[src/rtl/ibis_axi4_pkg.sv]
// Shared types for the ibis AXI4-Lite register-bank controller.
package ibis_axi4_pkg;

  localparam int unsigned DATA_WIDTH = 32;

  typedef enum logic [1:0] {
    OKAY   = 2'b00,
    EXOKAY = 2'b01,
    SLVERR = 2'b10,
    DECERR = 2'b11
  } resp_t;

  typedef enum logic [2:0] {
    IDLE,
    W_ACC,
    W_EXE,
    B_RSP,
    R_ACC,
    R_EXE,
    R_CAP,
    R_RSP
  } ctrl_state_t;

endpackage

[src/rtl/ibis_axi4_arb.sv]
// Two-requester round-robin arbiter: req[0] = write, req[1] = read.
module ibis_axi4_arb (
  input  logic       clk,
  input  logic       rstn,
  input  logic [1:0] req,
  input  logic       advance,
  output logic [1:0] grant
);

  // Index of the side that wins when both request; reset favours writes.
  logic ptr;

  always_comb begin
    grant = '0;
    if (req == 2'b11) begin
      grant[ptr] = 1'b1;
    end else begin
      grant = req;
    end
  end

  always_ff @(posedge clk) begin
    if (!rstn) begin
      ptr <= 1'b0;
    end else if (advance && |grant) begin
      ptr <= grant[0];
    end
  end

endmodule

[src/rtl/ibis_axi4_ctrl.sv]
// AXI4-Lite slave sequencing single-beat reads/writes onto a single-ported
// register bank, one transaction in flight, round-robin between AW+W and AR.
module ibis_axi4_ctrl #(
  parameter int unsigned ADDR_WIDTH = 8,
  parameter int unsigned NUM_REGS   = 16
) (
  input  logic                                aclk,
  input  logic                                aresetn,
  input  logic                                enable,
  input  logic [ADDR_WIDTH-1:0]               awaddr,
  input  logic                                awvalid,
  output logic                                awready,
  input  logic [ibis_axi4_pkg::DATA_WIDTH-1:0] wdata,
  input  logic [3:0]                          wstrb,
  input  logic                                wvalid,
  output logic                                wready,
  output logic [1:0]                          bresp,
  output logic                                bvalid,
  input  logic                                bready,
  input  logic [ADDR_WIDTH-1:0]               araddr,
  input  logic                                arvalid,
  output logic                                arready,
  output logic [ibis_axi4_pkg::DATA_WIDTH-1:0] rdata,
  output logic [1:0]                          rresp,
  output logic                                rvalid,
  input  logic                                rready,
  output logic [$clog2(NUM_REGS)-1:0]         reg_idx,
  output logic [ibis_axi4_pkg::DATA_WIDTH-1:0] reg_wdata,
  output logic [3:0]                          reg_wstrb,
  output logic                                reg_we,
  output logic                                reg_re,
  input  logic [ibis_axi4_pkg::DATA_WIDTH-1:0] reg_rdata
);

  import ibis_axi4_pkg::*;

  localparam int unsigned IDX_W = $clog2(NUM_REGS);

  ctrl_state_t state;
  logic [1:0]  req;
  logic [1:0]  grant;
  logic        advance;
  logic        we_q;
  logic        re_q;
  logic        rd_ok;

  function automatic logic addr_ok(input logic [ADDR_WIDTH-1:0] a);
    return (a[1:0] == 2'b00) && (32'(a[ADDR_WIDTH-1:2]) < NUM_REGS);
  endfunction

  assign req     = {arvalid, awvalid & wvalid};
  assign advance = (state == IDLE) && enable && (|req);

  ibis_axi4_arb u_arb (
    .clk     (aclk),
    .rstn    (aresetn),
    .req     (req),
    .advance (advance),
    .grant   (grant)
  );

  // Strobes are gated by reset so a transaction abandoned mid-flight never
  // touches the bank in the reset cycle itself.
  assign reg_we = we_q & aresetn;
  assign reg_re = re_q & aresetn;

  always_ff @(posedge aclk) begin
    if (!aresetn) begin
      state     <= IDLE;
      awready   <= 1'b0;
      wready    <= 1'b0;
      bvalid    <= 1'b0;
      bresp     <= OKAY;
      arready   <= 1'b0;
      rvalid    <= 1'b0;
      rresp     <= OKAY;
      rdata     <= '0;
      reg_idx   <= '0;
      reg_wdata <= '0;
      reg_wstrb <= '0;
      we_q      <= 1'b0;
      re_q      <= 1'b0;
      rd_ok     <= 1'b0;
    end else begin
      we_q <= 1'b0;
      re_q <= 1'b0;
      case (state)
        IDLE: begin
          if (advance) begin
            if (grant[0]) begin
              awready <= 1'b1;
              wready  <= 1'b1;
              state   <= W_ACC;
            end else if (grant[1]) begin
              arready <= 1'b1;
              state   <= R_ACC;
            end
          end
        end
        W_ACC: begin
          awready   <= 1'b0;
          wready    <= 1'b0;
          reg_idx   <= awaddr[IDX_W+1:2];
          reg_wdata <= wdata;
          reg_wstrb <= wstrb;
          we_q      <= addr_ok(awaddr);
          bresp     <= addr_ok(awaddr) ? OKAY : SLVERR;
          state     <= W_EXE;
        end
        W_EXE: begin
          bvalid <= 1'b1;
          state  <= B_RSP;
        end
        B_RSP: begin
          if (bready) begin
            bvalid <= 1'b0;
            state  <= IDLE;
          end
        end
        R_ACC: begin
          arready <= 1'b0;
          reg_idx <= araddr[IDX_W+1:2];
          re_q    <= addr_ok(araddr);
          rd_ok   <= addr_ok(araddr);
          rresp   <= addr_ok(araddr) ? OKAY : SLVERR;
          state   <= R_EXE;
        end
        R_EXE: begin
          state <= R_CAP;
        end
        R_CAP: begin
          rdata  <= rd_ok ? reg_rdata : '0;
          rvalid <= 1'b1;
          state  <= R_RSP;
        end
        R_RSP: begin
          if (rready) begin
            rvalid <= 1'b0;
            state  <= IDLE;
          end
        end
        default: state <= IDLE;
      endcase
    end
  end

endmodule
[config.mk]
export PLATFORM = asap7
export DESIGN_NAME = ibis_axi4_ctrl
export DESIGN_NICKNAME = d
export VERILOG_FILES = /design/src/rtl/ibis_axi4_pkg.sv /design/src/rtl/ibis_axi4_arb.sv /design/src/rtl/ibis_axi4_ctrl.sv
export SDC_FILE = /design/constraint.sdc
export NUM_CORES = 1
export LEC_CHECK = 0
export ABC_AREA = 1
export BUFFER_PORTS_ARGS = -buffer_cell BUFx2_ASAP7_75t_R
export CORE_MARGIN = 1
export CORE_UTILIZATION = 50
export CORNER = TC
export DETAILED_ROUTE_END_ITERATION = 8
export GPL_ROUTABILITY_DRIVEN = 0
export HOLD_SLACK_MARGIN = 2.0
export PLACE_DENSITY = 0.82
export RECOVER_POWER = 25
export SLEW_MARGIN = 30
export SYNTH_ARGS = -nofsm -noshare
export SYNTH_HDL_FRONTEND = slang
export SYNTH_SLANG_ARGS = --single-unit
[constraint.sdc]
# times in ps, capacitances in fF
create_clock -name aclk -period 290 [get_ports aclk]
set_input_delay 58 -clock aclk [delete_from_list [all_inputs] [get_ports aclk]]
set_output_delay 58 -clock aclk [all_outputs]
set_load 10 [all_outputs]
### Word-level counts from Yosys, hierarchy flattened

Cells that the tools add are included.

* bits in registers: 87
* word-level logic and storage cells: 84

* magnitude comparators: 4
* eq/ne operators: 15
* muxes and demuxes: 24
* bitwise operators: 3
* reductions and logical operators: 23

Operator list (count)
* $mux 32: 1
* $pmux 3 s8: 1
* $mux 3: 5
* $eq 3x3->1 const B: 4
* $lt 6x5->1 const B: 2
* $reduce_bool 2->1: 5
* $mux 1: 8
* $pmux 1 s2: 4
* $pmux 4 s2: 1
* $reduce_and 2->1: 4
* $reduce_and 4->1: 2
* $eq 3x2->1 const B: 2
* $logic_and 1x1->1: 6
* $mux 2: 3
* $ne 2x1->1 const B: 3
* $ne 2x2->1 const B: 3
* $logic_not 2->1: 2
* $reduce_or 2->1: 2
* $and 1x1->1: 3
* $eq 3x1->1 const B: 1
* $logic_not 3->1: 1
* $ne 3x1->1 const B: 1
* $reduce_and 3->1: 1
* $eq 2x2->1 const B: 1
* 3 further kinds: 3

### Longest topological paths before layout

Gate-level depths: netlist (run 1).

* word-level depth: 9
* gate-level depth with buffers: 8
* depth with buffers taken out: 7

### Cells and area by module

A second synthesis (run 1) with hierarchy kept.

* cells, all modules: 452
* area total of the unflattened synthesis: 55.550 um^2

Modules (own cells, without submodules)
* ibis_axi4_ctrl: times used 1, cells each 442, area an instance 54.471 um^2, sequential area each 24.494 um^2
* ibis_axi4_arb: times used 1, cells each 10, area an instance 1.079 um^2, sequential area each 0.292 um^2

### Worst setup path before layout (run 1)

Ideal clock, no wire load.

* path kind: in2out
* start point: input aresetn
* end point: output reg_re
* data arrival time: 180.2 ps
* data required time: 232.0 ps
* path slack: 51.8 ps
* stages on the path: 4
* path buffers: 2
* cells stage by stage: BUFx2 -> INVx1 -> BUFx2 -> NOR2x1

* longest elaborated chain between the ends: 1

Ends and longest elaborated chain
* start: declaration: RTL line ibis_axi4_ctrl.sv:8 `input logic aresetn,`
* $and 1x1->1: RTL line ibis_axi4_ctrl.sv:65 `assign reg_re = re_q & aresetn;`
* end: declaration: RTL line ibis_axi4_ctrl.sv:31 `output logic reg_re,`

Every way passes these cells.

### Final worst setup path (run 1)

* start point: register state[2]
* end point: register reg_idx[0]

* longest elaborated chain between the ends: 2
* elaborated cells between the ends (all ways): 4
* classes of those cells: eq/ne (2); mux (1); reduce/logical (1)

Ends and longest elaborated chain
* start: declaration: RTL line ibis_axi4_ctrl.sv:39 `ctrl_state_t state;`
* start signal: assignment: RTL line ibis_axi4_ctrl.sv:69 `state <= IDLE;`
* start signal: assignment: RTL line ibis_axi4_ctrl.sv:93 `state <= W_ACC;`
* start signal: assignment: RTL line ibis_axi4_ctrl.sv:96 `state <= R_ACC;`
* $eq 3x3->1 / $eq 3x1->1 (equally long branches): RTL line ibis_axi4_ctrl.sv:87 `case (state)`
* $pmux 4 s2 / $reduce_bool 2->1 (equally long branches)
* end signal: assignment: RTL line ibis_axi4_ctrl.sv:103 `reg_idx <= awaddr[IDX_W+1:2];`
* end signal: assignment: RTL line ibis_axi4_ctrl.sv:122 `reg_idx <= araddr[IDX_W+1:2];`
* end: declaration: RTL line ibis_axi4_ctrl.sv:27 `output logic [$clog2(NUM_REGS)-1:0] reg_idx,`

Parallel ways exist; a longest one is shown, timed or not.
A chain may end at the register's enable or synchronous reset.

==> metrics.txt, run 1 <==
PortBufs between 150 and 200; Top FF cell, synth DFFHQNx1; synth warn 1; grt peak-use layer M2; CP bufs+invs 3; PD cells roughly 24000 nW/um2; commonest cells after routing, fill and taps aside BUFx2 (214), INVx1 (93), DFFHQNx1 (85), OA21x2 (76), NAND2x1 (46); Setup crit start kind flip-flop; number of remaining DRC errors 0; Reg-to-Reg End reg_idx[0]; post-synthesis adder-cell area fraction 0%; minimum hold slack 8.48 ps; Slew Viols, Final 0; Critical Path End Type flip-flop; clk_skew about 6.4 ps; share of cells above drive strength 1 51.2%; status finished clean; clock-pin slew on the worst setup and hold paths roughly 40 ps; launching point of the worst reg2reg path state[2]; CP Depth 7; ANT nets after route 0; first-pass GRT wire length 1.90 mm; vias in the first global route 4146; Compound-Gate Fraction of Synth Area 23.8%; required time of the critical path around 340 ps; XOR/XNOR Fraction of Synth Area 0%; full die area 160 um2; cells after synthesis about 460; hold crit path type in2reg; post-route minimum period approximately 260 ps; worst-path maximum fanout 5; Root Driver BUFx2; hold path depth 2; clock latency on the worst-skew pair between 60 and 70 ps; Sink Count between 80 and 90; final WL 1.22 mm; Setup-failing EPs final 0; buffer count from post-CTS setup fixing 0; sequential area share after synthesis about 44%; gr usage total roughly 9%; GRT overflow 0; maxcap violations 0; Mapped Area approximately 57 um2; fin crit share 91.1%; GRT M3 Usage 15.0%; crit path launch state[2]; Initial Utilization between 50 and 60%; Largest delay share family, worst path buffers and inverters; Placed Area between 60 and 70 um2; flop2flop setup slack 26 ps; global-route track usage on M4 5.50%; drt first-iter violations 58; # diodes 0; asr flop ratio synth 0%; Leak Pwr 70.1 nW; crit path kind reg2reg; H-tree depth 3; CP max stage cell DFFHQNx1; CTS tree built; Die Span Y approximately 13 um; design area approximately 72 um2; Simple-Gate Fraction of Synth Area around 18%; worst vdd ir roughly 9.5 mV; post-DP HPWL 896 um; Slew @ Worst Pin 165 ps; Largest stage delay, worst path between 70 and 80 ps; fmax about 3800 MHz; WL/cell about 1.7 um; most used cell, CP BUFx2; mean number of vias per cell roughly 6.1; Yosys reg bits 85; crit path DAT between 300 and 400 ps; setup TNS 0 ps; hold_sp wdata[25]; Rows 39; Layout area overhead 28.0%; worst-path cell chain BUFx2 > INVx1 > AND3x1 > BUFx2 > NAND2x1 > OA21x2 > NOR2x2; Reg2Reg Depth 7; drt first pass iters 4; Die Wd 12.6 um; CTS max path bufs 2; Final nets about 740; I/O pins between 150 and 200; commonest non-fill, non-tap cell in the layout BUFx2; Hold Vio Cnt, Final 0; syn_area_per_cell about 0.12 um2; GRT M2 Usage between 20% and 30%; Core Region 111 um2; Netlist cell types 25; Worst slew margin around half; total CTS buffers 9; largest net degree at the start of global routing about 80; CP Capture Point reg_idx[0]; via count 4432; RSZ-0062 raised after global routing false; largest family of logic cells by synthesized area compound AO/OA/AOI/OAI gates
## kinds of logic (layout without fill, tap and decap cells)
logic type / Yosys count / count (layout)
buffers and inverters: 129 / 321
other: 1 / 2
AOI/OAI and AO/OA: 133 / 133
and+or+nand+nor: 110 / 110
DFF: 85 / 85
## stage by stage
stage | cells | utilization (%) | total power, mW | worst slack [ps]
2_1_floorplan | 459 | - | 1.40 | 51.8
3_3_place_gp | 685 | 61.9 | 1.53 | 52.2
3_5_place_dp | 685 | 61.9 | 1.54 | 46.2
4_1_cts | 701 | 63.4 | 1.73 | 42.8
5_1_grt | 729 | 65.0 | 1.77 | 18.8
6_report | 729 | 65.0 | 1.72 | 25.9
## final cells by class
| type | count | area [um2] |
|---|---|---|
| fill | 552 | 39.0 |
| sequential | 85 | 24.8 |
| multi-input combinational | 243 | 23.7 |
| timing repair buffer | 211 | 15.8 |
| inverter | 94 | 4.14 |
| tap | 78 | 2.27 |
| clock buffer | 15 | 1.49 |
| clock inverter | 1 | 0.102 |
| tie | 2 | 0.0875 |
## where the power goes
part	leakage [nW]	internal (mW)	switching, mW
Sequential	18.9	0.529	0.0483
Clock	1.83	0.0841	0.116
Combinational	49.4	0.322	0.619
Total	70.1	0.935	0.783
## layer usage
layer  up-vias  wire (um)
M5           0         67
M7           -          0
M4          77        165
M3         319        510
M2        2237        478
M1        1799          -
M6           0          0
## how the worst min path moves through the flow
| stage | endpoint | slack, ps |
|---|---|---|
| 2_1_floorplan | wready | 51 |
| 3_3_place_gp | wready | 53 |
| 3_5_place_dp | wready | 54 |
| 4_1_cts | reg_wstrb[3] | 4 |
| 5_1_grt | reg_wdata[8] | 2 |
| 6_report | reg_wdata[25] | 8 |
## synthesized netlist by cell type, drive strengths merged, types with 2 or more instances
cell type   n  area, um2
OAI21       4      0.467
INV        94       4.18
OA21       76       7.76
AND2        3      0.262
AOI21      10       1.17
AO21       40       3.50
NOR2       20       1.98
DFFHQN     85       24.8
AND3       38       3.65
NAND2      47       4.23
BUF        35       3.75
AOI221      2      0.408
## state kept, by name, indices dropped and copies added (netlist names)
| name | flops |
|---|---|
| arready | 1 |
| bresp | 1 |
| bvalid | 1 |
| rd_ok | 1 |
| rdata | 32 |
| re_q | 1 |
| reg_idx | 4 |
| reg_wdata | 32 |
| reg_wstrb | 4 |
| rresp | 1 |
| rvalid | 1 |
| state | 3 |
| u_arb.ptr | 1 |
| we_q | 1 |
| wready | 1 |
## repair_timing
item                                    CTS  global route
hold buffers                              0            28
gates resized for setup                   0             0
endpoints found under the setup margin    0             0
hold endpoints to repair                  0            28
(Power assumes the default switching activity.)
==> run 2: changes to the inputs <==
- CELL_PAD_IN_SITES_DETAIL_PLACEMENT: default -> 1
- CELL_PAD_IN_SITES_GLOBAL_PLACEMENT: default -> 2
- CORE_UTILIZATION: 50 -> 30
- PLACE_DENSITY: 0.82 -> default
- PLACE_DENSITY_LB_ADDON: default -> 0.1
- REMOVE_ABC_BUFFERS: default -> 1
==> metrics.txt, run 2 (same netlist as run 1, synthesis figures left out) <==
fillers ~1200; routed wl M3 between 500 and 600 um; Core Region ~180 um2; post-DP HPWL approximately 1.1 mm; Die Span Y between 15 and 20 um; worst vdd ir approximately 4.7 mV; vias in the first global route around 4400; Reg2Reg Depth 7; via count 4183; sw frac between 40% and 50%; # resized after CTS 0; clock share of power a little under an eighth; fmax about 3800 MHz; largest registers rdata: 32 flops, reg_wdata: 32 flops; most used cell, CP BUFx2; Slew @ Worst Pin 143 ps; Slew Viols, Final 0; Setup-failing EPs final 0; Layout Utilization ~39%; Final Non-Filler Cells around 730; # diodes 0; Setup crit start kind flip-flop; sequential power share around 34%; internal power 0.936 mW; final WL approximately 1.4 mm; GRT overflow 0; clock latency on the worst-skew pair 64 ps; full die area around 250 um2; design area 71.2 um2; Worst slew margin a little under three fifths; Sink Count 85; I/O pins about 180; total CTS buffers 9; WL/cell about 1.9 um; hold path depth 2; M2 wire length about 600 um; Reg-to-Reg End reg_idx[0]; Die Wd around 16 um; ANT nets after route 0; switching power 0.785 mW; Power Total 1.72 mW; clock-pin slew on the worst setup and hold paths 25 ps; commonest non-fill, non-tap cell in the layout BUFx2; crit path DAT 314 ps; minimum hold slack between 10 and 15 ps; worst-path cell chain BUFx2 > INVx1 > AND3x1 > BUFx2 > NAND2x1 > OA21x2 > NOR2x2; CTS tree built; PD cells between 20000 and 25000 nW/um2; Hold Vio Cnt, Final 0; Largest stage delay, worst path 78 ps; PortBufs 172; first-pass GRT wire length approximately 2.2 mm; buffer count from post-CTS setup fixing 0; final setup margin roughly 28 ps; Leak Pwr 68.6 nW; Placed Area about 70 um2; RSZ-0062 raised after global routing false; fin crit share ~90%; crit path launch state[2]; cts hold-fix bufs 0; maxcap violations 0; Initial Utilization around 30%; status finished clean; launching point of the worst reg2reg path state[2]; H-tree depth 3; WHS Endpoint reg_wdata[0]; Layout area overhead 25.9%; post-place setup slack approximately 38 ps; commonest cells after routing, fill and taps aside BUFx2 (180), INVx1 (93), DFFHQNx1 (85), OA21x2 (76), NAND2x1 (45); drt first pass iters 4; share of cells above drive strength 1 49.3%; DP Cell Count 710; Root Driver BUFx4; largest net degree at the start of global routing just under 80; logic gate share of total power between 50 and 60%; clk_skew ~4.2 ps; CTS max path bufs 2; required time of the critical path between 300 and 400 ps; crit path kind reg2reg; hold crit path type in2reg; Final nets about 710; Rows 50; hold_sp wdata[0]; number of remaining DRC errors 0; Critical Path End Type flip-flop; CP max stage cell DFFHQNx1; setup TNS 0 ps; worst-path maximum fanout 5; gr usage total between 6 and 7%; Routed M4 length between 150 and 200 um; mean number of vias per cell between 5 and 6; flop2flop setup slack ~28 ps; drt first-iter violations 79; post-route minimum period between 200 and 300 ps
run 2: cell types whose count changed in the layout (fill, tap and decap cells not counted), moves of 2 or more:
cell / previous run / this run
BUFx4f: 3 / 0
BUFx10: 3 / 1
BUFx3: 2 / 4
BUFx2: 214 / 180
BUFx6f: 4 / 6
BUFx4: 0 / 9
run 2: per-layer routing:
metal / up-vias / GRT usage (%) / share of wire, %
M4: 85 / 4.23 / 12
M7: - / 0 / 0
M2: 2121 / 15.7 / 43
M1: 1748 / - / -
M3: 229 / 11.5 / 39
M5: 0 / 3.40 / 5.8
M6: 0 / 0 / 0
run 2: worst max path at each step:
| stage | depth (start not counted) | end | slack (ps) |
|---|---|---|---|
| final | 7 | reg_idx[0] | 28 |
| after global routing | 6 | reg_idx[2] | 18 |
| after CTS | 6 | reg_idx[0] | 38 |
| after detailed placement | 6 | reg_idx[0] | 38 |
| after global placement | 6 | reg_idx[0] | 42 |
| after floorplan | 6 | reg_idx[0] | -30 |
run 2: cell type report:
type                            count  area [um2]  share of cell area, %
Clock buffer                       14        1.41                   1.99
Clock inverter                      1      0.0729                  0.102
Inverter                           94        4.13                   5.79
Multi-Input combinational cell    243        23.8                   33.4
Sequential cell                    85        24.8                   34.8
Tap cell                          100        2.92                   4.09
Tie cell                            2      0.0875                  0.123
Timing Repair Buffer              186        14.1                   19.7
run 2: critical path: cells and delay by family, from the launching register on:
| family | cells | cell delay [ps] |
|---|---|---|
| AOI/OAI and AO/OA | 1 | 21 |
| buffers and inverters | 3 | 90 |
| DFF | 1 | 78 |
| and+or+nand+nor | 3 | 59 |
run 2: power groups by stage:
stage	combinational [mW]	sequential [mW]	clock, mW
2_1_floorplan	0.742	0.601	0
3_3_place_gp	0.949	0.600	0
3_5_place_dp	0.953	0.600	0
4_1_cts	0.956	0.583	0.206
5_1_grt	0.977	0.586	0.216
6_report	0.940	0.581	0.200
==> run 3: changes to the inputs <==
- CORE_UTILIZATION: 30 -> 32
- clock period: 290 -> 331 ps (I/O delays scaled with it)
==> metrics.txt, run 3 (same netlist as run 1, synthesis figures left out) <==
setup TNS 0 ps; hold crit path type in2reg; Largest stage delay, worst path 91 ps; share of cells above drive strength 1 around 49%; full die area roughly 230 um2; fmax about 3400 MHz; Placed Area 69.2 um2; final setup margin 36.5 ps; Die Span Y about 15 um; H-tree depth 3; gr usage total under 10%; WL/cell approximately 1.9 um; crit path kind reg2reg; M2 wire length roughly 560 um; clk_skew between 3 and 4 ps; minimum hold slack slightly above 20 ps; Setup-failing EPs final 0; GRT M3 Usage 12.6%; drt first pass iters 3; fillers around 1200; post-DP HPWL 1.03 mm; worst-path maximum fanout 45; status finished clean; crit path DAT around 350 ps; drt first-iter violations between 100 and 150; Initial Utilization between 30 and 40%; CP max stage cell DFFHQNx1; vias in the first global route 4442; Slew @ Worst Pin approximately 120 ps; Die Wd between 15 and 20 um; GRT M2 Usage between 10% and 20%; via count approximately 4200; Hold Vio Cnt, Final 0; commonest non-fill, non-tap cell in the layout BUFx2; global-route track usage on M4 4.40%; Final Non-Filler Cells roughly 700; Worst slew margin between 60% and 70%; Power Total around 1.6 mW; clock-pin slew on the worst setup and hold paths 27 ps; number of remaining DRC errors 0; routed wl M3 roughly 560 um; total CTS buffers 9; first-pass GRT wire length 2.14 mm; DP Cell Count between 700 and 800; clock latency on the worst-skew pair roughly 64 ps; post-route minimum period 294 ps; launching point of the worst reg2reg path state[1]; CTS tree built; Core Region roughly 170 um2; PortBufs around 170; Setup crit start kind flip-flop; largest registers rdata: 32 flops, reg_wdata: 32 flops; post-place setup slack roughly 46 ps; ANT nets after route 0; largest net degree at the start of global routing a little under 80; worst-path cell chain NOR2x2 > NAND2x2 > BUFx6f > AO21x1 > AND3x2; Layout area overhead 26.1%; hold_sp wdata[21]; RSZ-0062 raised after global routing false; Sink Count between 80 and 90; mean number of vias per cell 5.91; cts hold-fix bufs 0; required time of the critical path 383 ps; Root Driver BUFx4; grt peak-use layer M2; # diodes 0; CTS max path bufs 2; Leak Pwr between 60 and 70 nW; GRT overflow 0; Critical Path End Type flip-flop; fin crit share a little under 90%; buffer count from post-CTS setup fixing 0; final WL 1.37 mm; commonest cells after routing, fill and taps aside BUFx2 (176), INVx1 (93), DFFHQNx1 (85), OA21x2 (76), NAND2x1 (45); Layout Utilization a little over two fifths; crit path launch state[1]; design area between 70 and 80 um2; I/O pins between 150 and 200; Slew Viols, Final 0; Rows 48; Routed M4 length approximately 170 um; Final nets 708; worst vdd ir 3.59 mV; maxcap violations 0; # resized after CTS 0; PD cells around 22000 nW/um2
[run 3: cell types whose count changed in the layout (fill, tap and decap cells not counted)]
cell,previous run,this run
BUFx10,1,3
BUFx2,180,176
BUFx24,0,1
BUFx3,4,3
BUFx4f,0,2
BUFx6f,6,3
INVx2,1,0
NOR2x1,17,16
NOR2x2,3,4
[run 3: area by class of cell]
| class | instances | area (um2) | share of cell area [%] |
|---|---|---|---|
| clock buffer | 16 | 2.27 | 3.19 |
| tie | 2 | 0.0875 | 0.123 |
| tap | 96 | 2.80 | 3.92 |
| sequential | 85 | 24.8 | 34.7 |
| inverter | 94 | 4.14 | 5.80 |
| multi-input combinational | 243 | 23.8 | 33.4 |
| timing repair buffer | 181 | 13.5 | 18.9 |
[run 3: final timing paths]
check / slack [ps] / depth (start not counted) / endpoint
setup / recovery: 37 / 5 / rdata[8]
hold / removal: 21 / 2 / reg_wdata[21]
setup reg to reg: 37 / 5 / rdata[8]
hold reg to reg: 54 / 1 / wready
[run 3: power breakdown]
part           switching (mW)  total (mW)  leakage (nW)  internal (mW)
Clock                   0.105       0.236          3.05          0.131
Sequential             0.0495       0.514          18.9          0.465
Combinational           0.537       0.811          46.8          0.274
[run 3: worst max-delay path, delay by kind of cell, from the launching register on]
kind | cells | cell delay [ps]
buf+inv | 1 | 47
compound gates | 1 | 29
flops | 1 | 91
simple gates | 3 | 91
[run 3: layer usage]
metal  up-vias  share of wire (%)
M6           0                  0
M3         260                 40
M2        2157                 41
M7           -                  0
M5           0                6.0
M4          85                 13
M1        1739                  -
